==> config.mk <==
export PLATFORM = ihp-sg13g2
export DESIGN_NAME = count_seq_ctrl
export DESIGN_NICKNAME = d
export VERILOG_FILES = /design/src/rtl/count_seq_pkg.sv /design/src/rtl/count_seq_wdog.sv /design/src/rtl/count_seq_ctrl.sv
export SDC_FILE = /design/constraint.sdc
export NUM_CORES = 1
export LEC_CHECK = 0
export BUFFER_PORTS_ARGS = -buffer_cell sg13g2_buf_4
export CAP_MARGIN = 10
export CORE_AREA = 35 35 98 101
export DETAILED_ROUTE_END_ITERATION = 6
export DIE_AREA = 0 0 133 136
export GPL_TIMING_DRIVEN = 1
export PLACE_DENSITY = 0.54
export SETUP_SLACK_MARGIN = 0.05
export SYNTH_ARGS = -nofsm -noshare
export SYNTH_HDL_FRONTEND = slang
export SYNTH_SLANG_ARGS = --single-unit
==> constraint.sdc <==
create_clock -name clk -period 2.2 [get_ports clk]
set_clock_uncertainty 0.1 [all_clocks]
set_input_delay 0.55 -clock clk [delete_from_list [all_inputs] [get_ports clk]]
set_output_delay 0.55 -clock clk [all_outputs]
set_load 0.005 [all_outputs]
==> src/rtl/count_seq_pkg.sv <==
// Shared types and default widths for the lap-counting sequencer.
package count_seq_pkg;

    localparam int LAP_W_DEF  = 4;
    localparam int WDOG_W_DEF = 10;

    typedef enum logic [2:0] {
        S_IDLE,
        S_CLEAR,
        S_RUN,
        S_PAUSED,
        S_FIN
    } state_e;

endpackage

==> src/rtl/count_seq_wdog.sv <==
// Watchdog for count_seq_ctrl: counts enabled cycles between counted laps and
// flags the cycle on which the count would reach its all-ones terminal value.
module count_seq_wdog #(
    parameter int WDOG_W = 10
) (
    input  logic clk,
    input  logic rst_n,
    input  logic clear_i,
    input  logic count_en_i,
    output logic expired_o
);

    localparam logic [WDOG_W-1:0] PRE_MAX = {{(WDOG_W-1){1'b1}}, 1'b0};

    logic [WDOG_W-1:0] cnt_q, cnt_d;

    // Expiry is flagged on the edge that takes the count to all-ones, so the
    // controller reacts on the same edge rather than one cycle late.
    assign expired_o = count_en_i && !clear_i && (cnt_q == PRE_MAX);

    always_comb begin
        cnt_d = cnt_q;
        if (clear_i) begin
            cnt_d = '0;
        end else if (count_en_i) begin
            cnt_d = cnt_q + 1'b1;
        end
    end

    always_ff @(posedge clk or negedge rst_n) begin
        if (!rst_n) begin
            cnt_q <= '0;
        end else begin
            cnt_q <= cnt_d;
        end
    end

endmodule

==> src/rtl/count_seq_ctrl.sv <==
// Lap-counting sequencer driving an external counter's enable and clear.
// Optional watchdog (sticky ERR) is built only when COUNT_SEQ_WDOG_EN is defined.
module count_seq_ctrl
    import count_seq_pkg::*;
#(
    parameter int LAP_W  = LAP_W_DEF,
    parameter int WDOG_W = WDOG_W_DEF
) (
    input  logic             clk,
    input  logic             rst_n,
    input  logic             START,
    input  logic [LAP_W-1:0] LAPS,
    input  logic             PAUSE,
    input  logic             ABORT,
    input  logic             MAX,
    output logic             EN,
    output logic             CLR,
    output logic             BUSY,
    output logic             DONE,
    output logic [LAP_W-1:0] LAP_CNT,
    output logic             ERR
);

    state_e            state_q, state_d;
    logic [LAP_W-1:0]  laps_q, laps_d;
    logic [LAP_W-1:0]  lap_cnt_q, lap_cnt_d;
    logic [LAP_W-1:0]  lapNext;
    logic              lapHit;
    logic              wdogExpired;

    assign EN      = (state_q == S_RUN) && !PAUSE;
    assign CLR     = (state_q == S_CLEAR);
    assign BUSY    = (state_q != S_IDLE);
    assign DONE    = (state_q == S_FIN) && !ABORT;
    assign LAP_CNT = lap_cnt_q;

    // A lap only counts when the counter was actually enabled; ABORT wins over it.
    assign lapHit  = EN && MAX && !ABORT;
    assign lapNext = lap_cnt_q + 1'b1;

    always_comb begin
        state_d   = state_q;
        laps_d    = laps_q;
        lap_cnt_d = lap_cnt_q;
        case (state_q)
            S_IDLE: begin
                if (START) begin
                    laps_d    = LAPS;
                    lap_cnt_d = '0;
                    state_d   = (LAPS != '0) ? S_CLEAR : S_FIN;
                end
            end
            S_CLEAR: begin
                state_d = ABORT ? S_IDLE : S_RUN;
            end
            S_RUN: begin
                if (ABORT || wdogExpired) begin
                    state_d = S_IDLE;
                end else if (lapHit) begin
                    lap_cnt_d = lapNext;
                    if (lapNext == laps_q) begin
                        state_d = S_FIN;
                    end
                end else if (PAUSE) begin
                    state_d = S_PAUSED;
                end
            end
            S_PAUSED: begin
                if (ABORT) begin
                    state_d = S_IDLE;
                end else if (!PAUSE) begin
                    state_d = S_RUN;
                end
            end
            S_FIN: begin
                state_d = S_IDLE;
            end
            default: begin
                state_d = S_IDLE;
            end
        endcase
    end

    always_ff @(posedge clk or negedge rst_n) begin
        if (!rst_n) begin
            state_q   <= S_IDLE;
            laps_q    <= '0;
            lap_cnt_q <= '0;
        end else begin
            state_q   <= state_d;
            laps_q    <= laps_d;
            lap_cnt_q <= lap_cnt_d;
        end
    end

`ifdef COUNT_SEQ_WDOG_EN
    logic err_q, err_d;
    logic wdogClear;

    // Restart the watchdog outside an active run and on every counted lap.
    assign wdogClear = ((state_q != S_RUN) && (state_q != S_PAUSED)) || lapHit;

    count_seq_wdog #(
        .WDOG_W (WDOG_W)
    ) u_wdog (
        .clk        (clk),
        .rst_n      (rst_n),
        .clear_i    (wdogClear),
        .count_en_i (EN),
        .expired_o  (wdogExpired)
    );

    always_comb begin
        err_d = err_q;
        if ((state_q == S_IDLE) && START) begin
            err_d = 1'b0;
        end else if (wdogExpired && !ABORT) begin
            err_d = 1'b1;
        end
    end

    always_ff @(posedge clk or negedge rst_n) begin
        if (!rst_n) begin
            err_q <= 1'b0;
        end else begin
            err_q <= err_d;
        end
    end

    assign ERR = err_q;
`else
    logic unusedWdogW;

    assign unusedWdogW = |WDOG_W;
    assign wdogExpired = 1'b0;
    assign ERR         = 1'b0;
`endif

endmodule

* After elaboration in Yosys (flattened, before gate mapping)
Index checks and enable logic that the tools add are counted.
Storage, ports and cells: flip-flop bits (word level) 11, bits of input ports 10, output and inout bits 9, word-level logic and storage cells 42
Cells by class: add/sub/neg operators 1, equal/unequal tests 11, mux-type cells 14, reduce and logical (&&, ||, !) cells 13
Operators by type and width (number):
- 3-bit two-way mux | 8
- 4-bit two-way mux | 3
- 3-bit case mux with 4 select lines | 1
- 4-bit case mux with 2 select lines | 1
- 4-bit AND reduction | 2
- 3-bit by 2-bit equality test with 1-bit output, second input constant | 2
- 2-bit != test, second input constant | 3
- 4-bit by 1-bit adder with 4-bit output, second input constant | 1
- 4-bit equality test | 1
- 1-bit logical AND | 4
- 4-bit by 3-bit != test with 1-bit output, second input constant | 1
- 4-bit != test, second input constant | 1
- 4-bit nonzero test | 1
- 3-bit by 1-bit equality test with 1-bit output, second input constant | 1
- 3-bit equality test, second input constant | 1
- 3-bit zero test | 1
- 3-bit != test, second input constant | 1
- 3-bit nonzero test | 1
- 1-bit zero test | 2
- 2-bit two-way mux | 1
- 2-bit AND reduction | 1
- 2-bit nonzero test | 1

* Logic depth before layout (Yosys ltp)
Gate-level depths: netlist of run 1.
depth in word-level cells 7, gate-level depth with buffers 6, mapped depth without buffers 5

* Worst setup path after synthesis of run 1
OpenSTA, ideal clock, no wires.
path type input-to-output, from input ABORT, to output DONE, arrival 0.664 ns, data required time 1.550 ns, setup slack 0.886 ns, cell stages on the path 1, buffers on the path 0, cell sequence nor4_1
Between the ends: word-level cells in the longest chain between the ends 2
Ends and longest elaborated chain:
- from (decl) | RTL line count_seq_ctrl.sv:14 | input logic ABORT,
- 1-bit zero test | RTL line count_seq_ctrl.sv:34 | assign DONE = (state_q == S_FIN) && !ABORT;
- 1-bit logical AND | RTL line count_seq_ctrl.sv:34
- to (decl) | RTL line count_seq_ctrl.sv:19 | output logic DONE,
No other way between the ends.

* Worst setup path after layout of run 1
Ends and elaborated chain as after synthesis.

==> metrics.cfg, run 1 <==
[power_and_ir_drop]
powerDensity_nw_per_um2=355
power_frac_seq_pct=64.2
comb_power_share_pct=22.2
p_total_w=0.000518
clkPwrFrac_pct=13.6
p_switching_w=0.000108
switching_share_pct=20.8
ir_worst_vdd_uv=3910
internal_power_w=0.000410
p_leak_nw=154

[critical_path]
criticalPathCategory=in2out
cp_slowest_stage_delay_ns=0.15
crit_chain=buf_4, nor4_1, buf_4
cp_max_fo=4
critPathSlowestCell=buf_4
worstSetupEndpointType=primary output
crit_top_cell=buf_4
arrival_ns=0.90
critical_path_required_ns=1.55
critPathTopFamily=buffers and inverters
startpoint_type=primary input
worst-path-buf-inv=2

[logic_synthesis]
ys.flop_type=dfrbpq_1
synth_nets=81
syn-cell-area_um2=1200
syn_inst=71
ys_seq_elements=11
ys_seq_area_share_pct=44.9
avgSynthCellArea_um2=16.9
synth_cell_type_count=28
yosysWarnings=1

[sta]
timing.setup.tns_ns=0
drv_slew=0
post-route-period-util_pct=70.4
setup_violations=0
drv_fanout=0
fmax_mhz=646
worstMarginPinSlew_ns=0.282
max_slew_margin_pct=88.7
setup_ws_ns=0.651
hold_viol_final=0
fin_crit_ns=1.55
whs_ns=0.235
rsz0062_at_grt=no

[clocking]
cts.sinks=11
numCtsBuffers=3
clk_latency_ns=0.16
clk_pin_slew_ns=0.06
ctsHtreeMaxLevel=1
postCtsSetupRepairBufs=0
cts_resized=0
cts_tree=built
holdBufCountCts=0
clock-root-buffer=buf_2
clock_path_buffers=2

[global_routing]
grt_max_degree=9
grt_usage_pct=1.95
overflow=0
grt_pass1_vias=561
grt_pass1_wl_um=3800
antenna_found_initial=0

[layout]
finish.utilization_pct=38.3
mostFrequentLayoutCells=buf_4, dfrbpq_1, inv_1
drive_gt1_share_pct=28.3
area_growth_pct=21.3
fillers=248
diodes=0
multi_input_area_um2=577
mostFrequentLayoutCell=buf_4
seq_area_um2=539
fin_nets=103

[flow_run]
max_cap_violations=0

[floorplan]
tap_cells=0
die_h_um=136
io_pins=19
dieArea_um2=18100
coreArea_um2=3800
rows=16
die_width_um=133
initial_core_util_pct=31.6

[placement]
place_congestion=0.470
port_buffers=17
post-place-ws_ns=0.647
hpwl_um=2120

[detailed_routing]
vias=526
drt_first_pass_iters=4
wire_per_inst_um=26.9
avgViaCountPerCell=5.72
route.detailed.drc=0
drtAntennaViolNets=0
wl_um=2470
dr.first_iter.drc_count=31

[worst_hold_path]
hold_class=reg2reg

[outcome]
status=finished, final reports clean

per-layer routing:
metal,vias to the layer above,track usage (%),wire length (um)
Metal1,295,-,-
Metal3,2,3.24,1050
Metal5,-,0,0
Metal2,229,4.72,1410
Metal4,0,0,9
kinds of logic (layout without fill, tap and decap cells):
family	count (synthesis)	count (layout)	share of synthesized area, %
buffers and inverters	9	30	6.50
multiplexers	6	6	9.21
other	1	1	0.604
XOR/XNOR	4	4	4.83
AND/OR/NAND/NOR	31	31	26.3
flip-flops	11	11	44.9
AO/OA/AOI/OAI	9	9	7.70
per-stage QoR:
step | area [um^2] | instances
after floorplan | 1200 | 71
after global placement | 1420 | 88
after detailed placement | 1420 | 88
after CTS | 1460 | 92
after global routing | 1460 | 92
final | 1460 | 92
worst paths after layout:
check                           startpoint          to  slack [ns]  cells after the start
min in group asynchronous            rst_n  state_q[0]        0.48                      1
worst min-delay path             laps_q[3]   laps_q[3]        0.23                      1
worst max-delay path                 ABORT        DONE        0.65                      3
worst max register to register  state_q[0]  LAP_CNT[1]        1.01                      5
max in group asynchronous            rst_n  LAP_CNT[3]        1.26                      2
worst min register to register   laps_q[3]   laps_q[3]        0.23                      1
synthesized netlist by cell type (all sizes together), types with 2 or more instances:
library cell	count	area, um^2
nor2	2	14.5
inv	6	32.7
o21ai	3	27.2
nand3	3	27.2
nand2	4	29.0
a21oi	4	41.7
nor2b	3	27.2
xnor2	2	29.0
nor4	5	65.3
dfrbpq	11	539
nor3	6	61.7
xor2	2	29.0
buf	3	45.4
mux2	6	111
nand2b	5	50.8
final cells by class:
| class | count | area share, % |
|---|---|---|
| multi-input cells | 50 | 39.6 |
| flip-flops and latches | 11 | 37.0 |
| repair buffers | 20 | 18.4 |
| inverters | 6 | 2.24 |
| clock buffers | 3 | 1.87 |
| tie cells | 1 | 0.498 |
| clock inverters | 1 | 0.374 |
power by group through the flow:
stage	registers, W	clock network (W)	logic (W)
3_5_place_dp	0.000339	0	0.000116
2_1_floorplan	0.000332	0	0.0000828
6_report	0.000332	0.0000704	0.000115
3_3_place_gp	0.000338	0	0.000116
4_1_cts	0.000333	0.0000721	0.000117
5_1_grt	0.000335	0.0000787	0.000126
registers in the layout, summed over array words and instances, names as in the netlist:
signal and count:
LAP_CNT 4, laps_q 4, state_q 3
Power figures use the tool's default switching activity.
==> inputs of run 2 (changes only) <==
Clock period 2.2 ns to 1.6 ns, I/O delays scaled along.
==> metrics.cfg, run 2 (same netlist as run 1, synthesis figures left out) <==
[layout]
drive_gt1_share_pct=28.3  ; unchanged
mostFrequentLayoutCell=buf_4
fin_nets=103  ; unchanged
fin_area_um2=1460  ; unchanged
diodes=0  ; unchanged
mostFrequentLayoutCells=buf_4, dfrbpq_1, inv_1
area_growth_pct=21.3  ; unchanged
finish.utilization_pct=38.3  ; unchanged

[floorplan]
initial_core_util_pct=31.6  ; unchanged
tap_cells=0  ; unchanged
dieArea_um2=18100  ; unchanged
rows=16  ; unchanged
die_width_um=133  ; unchanged
coreArea_um2=3800  ; unchanged
die_h_um=136  ; unchanged
io_pins=19  ; unchanged

[power_and_ir_drop]
comb_power_share_pct=22.1  ; about the same
internal_power_w=0.000564  ; +38%
p_switching_w=0.000146  ; +35%
switching_share_pct=20.5  ; -0.28 points
ir_worst_vdd_uv=2590  ; -34%
powerDensity_nw_per_um2=487  ; +37%
clkPwrFrac_pct=13.1  ; -0.5 points
p_total_w=0.000710  ; +37%
power_frac_seq_pct=64.9  ; +0.7 points
p_leak_nw=155  ; +0.77%

[clocking]
ctsHtreeMaxLevel=1  ; unchanged
cts_tree=built
cts_resized=0  ; unchanged
clock-root-buffer=buf_2
clk_latency_ns=0.16  ; about the same
holdBufCountCts=0  ; unchanged
numCtsBuffers=3  ; unchanged
cts.sinks=11  ; unchanged
clock_path_buffers=2  ; unchanged
clk_pin_slew_ns=0.06  ; about the same
postCtsSetupRepairBufs=0  ; unchanged

[global_routing]
grt_pass1_vias=562  ; +0.18%
grt_pass1_wl_um=3670  ; -3.4%
grt_usage_pct=1.96  ; +0.011 points
overflow=0  ; unchanged
antenna_found_initial=0  ; unchanged
grt_max_degree=9  ; unchanged

[critical_path]
critPathCapture=BUSY
cp_slowest_stage_delay_ns=0.25  ; +0.10 ns
cp_max_fo=7  ; +3
crit_path_start=state_q[2]
r2r_cells=5  ; unchanged
arrival_ns=0.86  ; -0.04 ns
startpoint_type=flop
crit_chain=buf_1, nor3_2, inv_1, buf_4
rr_endpoint=LAP_CNT[1]
r2r-start=state_q[0]
critPathSlowestCell=dfrbpq_1
criticalPathCategory=reg2out
critical_path_required_ns=1.10  ; -0.45 ns
rrSetupSlack_ns=0.44  ; -0.57 ns
worstSetupEndpointType=primary output

[worst_hold_path]
hold_class=reg2reg

[sta]
max_slew_margin_pct=90.3  ; +1.5 points
drv_fanout=0  ; unchanged
setup_violations=0  ; unchanged
fmax_mhz=737
hold_viol_final=0  ; unchanged
drv_slew=0  ; unchanged
setup_ws_ns=0.243  ; -0.408 ns
worstMarginPinSlew_ns=0.244  ; -0.0381 ns
post-route-period-util_pct=84.8
rsz0062_at_grt=no
fin_crit_ns=1.36
timing.setup.tns_ns=0  ; unchanged

[detailed_routing]
vias=536  ; +1.9%
wl_um=2480  ; +0.24%
drtAntennaViolNets=0  ; unchanged
avgViaCountPerCell=5.83  ; +1.9%
drt_first_pass_iters=3  ; -1
route.detailed.drc=0  ; unchanged
wire_per_inst_um=26.9  ; +0.24%
dr.first_iter.drc_count=58  ; +87%

[placement]
post-place-ws_ns=0.335  ; -0.312 ns
place_congestion=0.469  ; about the same
place_area_um2=1420  ; unchanged
port_buffers=17  ; unchanged
hpwl_um=2150  ; +1.4%

[outcome]
status=finished, final reports clean

[flow_run]
max_cap_violations=0  ; unchanged

==> run 2: cell counts in the layout (fill, tap and decap cells not counted) <==
No cell type changed its count.
==> run 2: worst min path at each step <==
stage	from	end	cells after the start
6_report	laps_q[2]	laps_q[2]	1
5_1_grt	laps_q[2]	laps_q[2]	1
4_1_cts	laps_q[2]	laps_q[2]	1
3_5_place_dp	laps_q[2]	laps_q[2]	1
3_3_place_gp	laps_q[2]	laps_q[2]	1
2_1_floorplan	laps_q[0]	laps_q[0]	1
==> run 2: power by group through the flow <==
stage / Combinational (W) / Sequential [W] / Clock, W
5_1_grt: 0.000174 / 0.000466 / 0.000104
6_report: 0.000157 / 0.000460 / 0.0000927
3_5_place_dp: 0.000158 / 0.000469 / 0
4_1_cts: 0.000159 / 0.000462 / 0.0000966
3_3_place_gp: 0.000157 / 0.000468 / 0
2_1_floorplan: 0.000114 / 0.000456 / 0
==> run 2: metal layers <==
metal | wire length [um] | global-route usage, % | vias up
Metal1 | - | - | 295
Metal2 | 1330 | 4.64 | 237
Metal3 | 1110 | 3.34 | 4
Metal4 | 28 | 0 | 0
Metal5 | 0 | 0 | -
==> run 2: final cells by class <==
type                            count  area [um^2]
Timing Repair Buffer               20          269
Sequential cell                    11          539
Tie cell                            1         7.26
Inverter                            6         32.7
Fill cell                         244         2350
Clock inverter                      1         5.44
Multi-Input combinational cell     50          577
Clock buffer                        3         27.2
==> run 2: critical path, delay by kind of cell, from the launching register on <==
family | cells | cell delay, ns
buffers and inverters | 3 | 0.29
flip-flops | 1 | 0.25
AND/OR/NAND/NOR | 1 | 0.15
==> run 2: metrics by stage <==
step | instances | hold slack, ns
after global placement | 88 | 0.220
final | 92 | 0.234
after floorplan | 71 | 0.205
after detailed placement | 88 | 0.220
after global routing | 92 | 0.245
after CTS | 92 | 0.238
==> inputs of run 3 (changes only) <==
Settings changed: ABC_AREA set to 1, PLACE_DENSITY 0.54 to 0.56.
Clock period 1.6 ns to 1.2 ns, I/O delays scaled along.
==> metrics.cfg, run 3 <==
[outcome]
status=finished, final reports clean

[layout]
fillers=248  ; +1.6%
fin_area_um2=1670  ; +15%
mostFrequentLayoutCell=buf_4
diodes=0  ; unchanged
drive_gt1_share_pct=38.9  ; +11 points
fin_nets=137  ; +33%
area_growth_pct=38.4
mostFrequentLayoutCells=buf_4, buf_1, nand2_1

[detailed_routing]
vias=675  ; +26%
wirelength_metal2_um=1270  ; -4.7%
metal3_wirelength_um=1560  ; +40%
wl_um=2880  ; +16%
route.detailed.drc=0  ; unchanged
wl_metal4_um=49  ; +75%
dr.first_iter.drc_count=36  ; -38%
drt_first_pass_iters=4  ; +1
wire_per_inst_um=22.8  ; -15%
avgViaCountPerCell=5.36  ; -8.0%
drtAntennaViolNets=0  ; unchanged

[sta]
post-route-period-util_pct=94.9
fin_crit_ns=1.14
whs_ns=0.216  ; -0.0179 ns
worstMarginPinSlew_ns=0.213  ; -0.0309 ns
drv_slew=0  ; unchanged
hold_viol_final=0  ; unchanged
rsz0062_at_grt=yes
fmax_mhz=878
timing.setup.tns_ns=0  ; unchanged
max_slew_margin_pct=91.5  ; +1.2 points
setup_violations=0  ; unchanged
drv_fanout=0  ; unchanged

[floorplan]
coreArea_um2=3800  ; unchanged
dieArea_um2=18100  ; unchanged
rows=16  ; unchanged
die_width_um=133  ; unchanged
tap_cells=0  ; unchanged
die_h_um=136  ; unchanged
io_pins=19  ; unchanged
initial_core_util_pct=31.8  ; +0.19 points

[placement]
place_area_um2=1470  ; +3.2%
place_congestion=0.498  ; +6.2%
hpwl_um=2250  ; +4.5%
port_buffers=17  ; unchanged

[logic_synthesis]
syn_inst=89  ; +25%
avgSynthCellArea_um2=13.6  ; -20%
ys_seq_area_share_pct=44.6  ; -0.27 points
synth_area_leaders=dfrbpq_1, nand2_1, nand3_1
synth_nets=99  ; +22%
synth_top_cell_by_area=dfrbpq_1
post-synth-top-count-cell=nand2_1
ys_seq_elements=11  ; unchanged
yosys-top-cells-count=nand2_1, dfrbpq_1, nand3_1
synth_top_cell_area_share_pct=44.6  ; -0.27 points
syn-cell-area_um2=1210  ; +0.60%
synth_cell_type_count=20  ; -29%
ys.flop_type=dfrbpq_1
yosysWarnings=1  ; unchanged

[critical_path]
criticalPathCategory=reg2out
worstSetupEndpointType=primary output
critical_path_required_ns=0.80  ; -0.30 ns
crit_chain=buf_2, nor3_2, inv_2, buf_8
arrival_ns=0.74  ; -0.12 ns
r2r_cells=8  ; +3
startpoint_type=flop
cp_max_fo=3  ; -4
critPathSlowestCell=dfrbpq_2
cp_slowest_stage_delay_ns=0.22  ; -0.03 ns
rrSetupSlack_ns=0.08  ; -0.36 ns

[global_routing]
grt_max_degree=8  ; -1
antenna_found_initial=0  ; unchanged
grt_pass1_vias=667  ; +19%
overflow=0  ; unchanged
grt_usage_pct=2.04  ; +0.077 points
grt_pass1_wl_um=3950  ; +7.6%

[power_and_ir_drop]
ir_worst_vdd_uv=4320  ; +67%
powerDensity_nw_per_um2=827  ; +70%
p_leak_nw=141  ; -9.1%

[clocking]
clk_pin_slew_ns=0.06  ; about the same
cts_tree=built
clock-root-buffer=buf_2
cts.sinks=11  ; unchanged
clock_path_buffers=2  ; unchanged
ctsHtreeMaxLevel=1  ; unchanged
clk_latency_ns=0.16  ; about the same
numCtsBuffers=3  ; unchanged

[flow_run]
max_cap_violations=0  ; unchanged

[worst_hold_path]
holdPathStages=3  ; +2
hold_class=in2reg

-- run 3: cell types whose count changed in the layout (fill, tap and decap cells not counted), moves of 4 or more --
cell,delta
buf_1,+11
nand2_2,+10
nand2_1,+8
nand3_1,+8
dfrbpq_1,-6
dfrbpq_2,+6
mux2_1,-4
nor2_1,+4
-- run 3: final cells by class --
type                            instances  area, um^2  area share [%]
Multi-Input combinational cell         64         611            36.6
Inverter                               12        81.6            4.88
Clock buffer                            3        27.2            1.63
Sequential cell                        11         550            32.9
Clock inverter                          1        5.44           0.325
Timing Repair Buffer                   34         390            23.3
Tie cell                                1        7.26           0.434
-- run 3: cell families (layout without fill, tap and decap cells) --
logic type,after synthesis,after routing,synth area share (%)
buffers and inverters,13,50,6.91
AO/OA/AOI/OAI,10,10,7.51
flip-flops,11,11,44.6
XOR/XNOR,1,1,1.20
multiplexers,1,1,1.50
other,1,1,0.601
AND/OR/NAND/NOR,52,52,37.7
-- run 3: worst paths after layout --
check | start | to
max in group asynchronous | rst_n | laps_q[1]
min in group asynchronous | rst_n | LAP_CNT[0]
max | state_q[2] | BUSY
max reg2reg | LAP_CNT[0] | state_q[2]
min reg2reg | laps_q[3] | laps_q[3]
min | LAPS[1] | laps_q[1]
-- run 3: timing repair --
action,CTS,global route
setup buffers,1,13
gates cloned,0,0
pin swaps,2,7
hold buffers,0,0
resized for setup,4,16
setup endpoints to repair,3,8
-- run 3: power by group --
group / switching, W / internal [W] / total [W]
registers: 0.0000550 / 0.000651 / 0.000706
clock network: 0.0000728 / 0.0000524 / 0.000125
logic: 0.000274 / 0.000278 / 0.000552
total: 0.000402 / 0.000982 / 0.00138
-- run 3: per-stage QoR --
stage / setup slack (ns) / util, % / instances / power [W]
2_1_floorplan: 0.198 / - / 89 / 0.000957
3_3_place_gp: 0.0707 / 38.6 / 108 / 0.00114
3_5_place_dp: 0.0662 / 38.6 / 108 / 0.00114
4_1_cts: 0.0418 / 40.1 / 113 / 0.00128
5_1_grt: -0.0171 / 44.0 / 126 / 0.00146
6_report: 0.0613 / 44.0 / 126 / 0.00138
-- run 3: critical path: cells and delay by family (launching register included) --
kind / cells / cell delay, ns
and+or+nand+nor: 1 / 0.13
buffers and inverters: 3 / 0.23
DFF: 1 / 0.22
-- run 3: routing by layer --
metal   share of wire [%]  track usage (%)  up-vias
Metal5                  0                0        -
Metal1                  -                -      371
Metal2                 44             3.68      290
Metal4                1.7                0        0
Metal3                 54             4.36       14
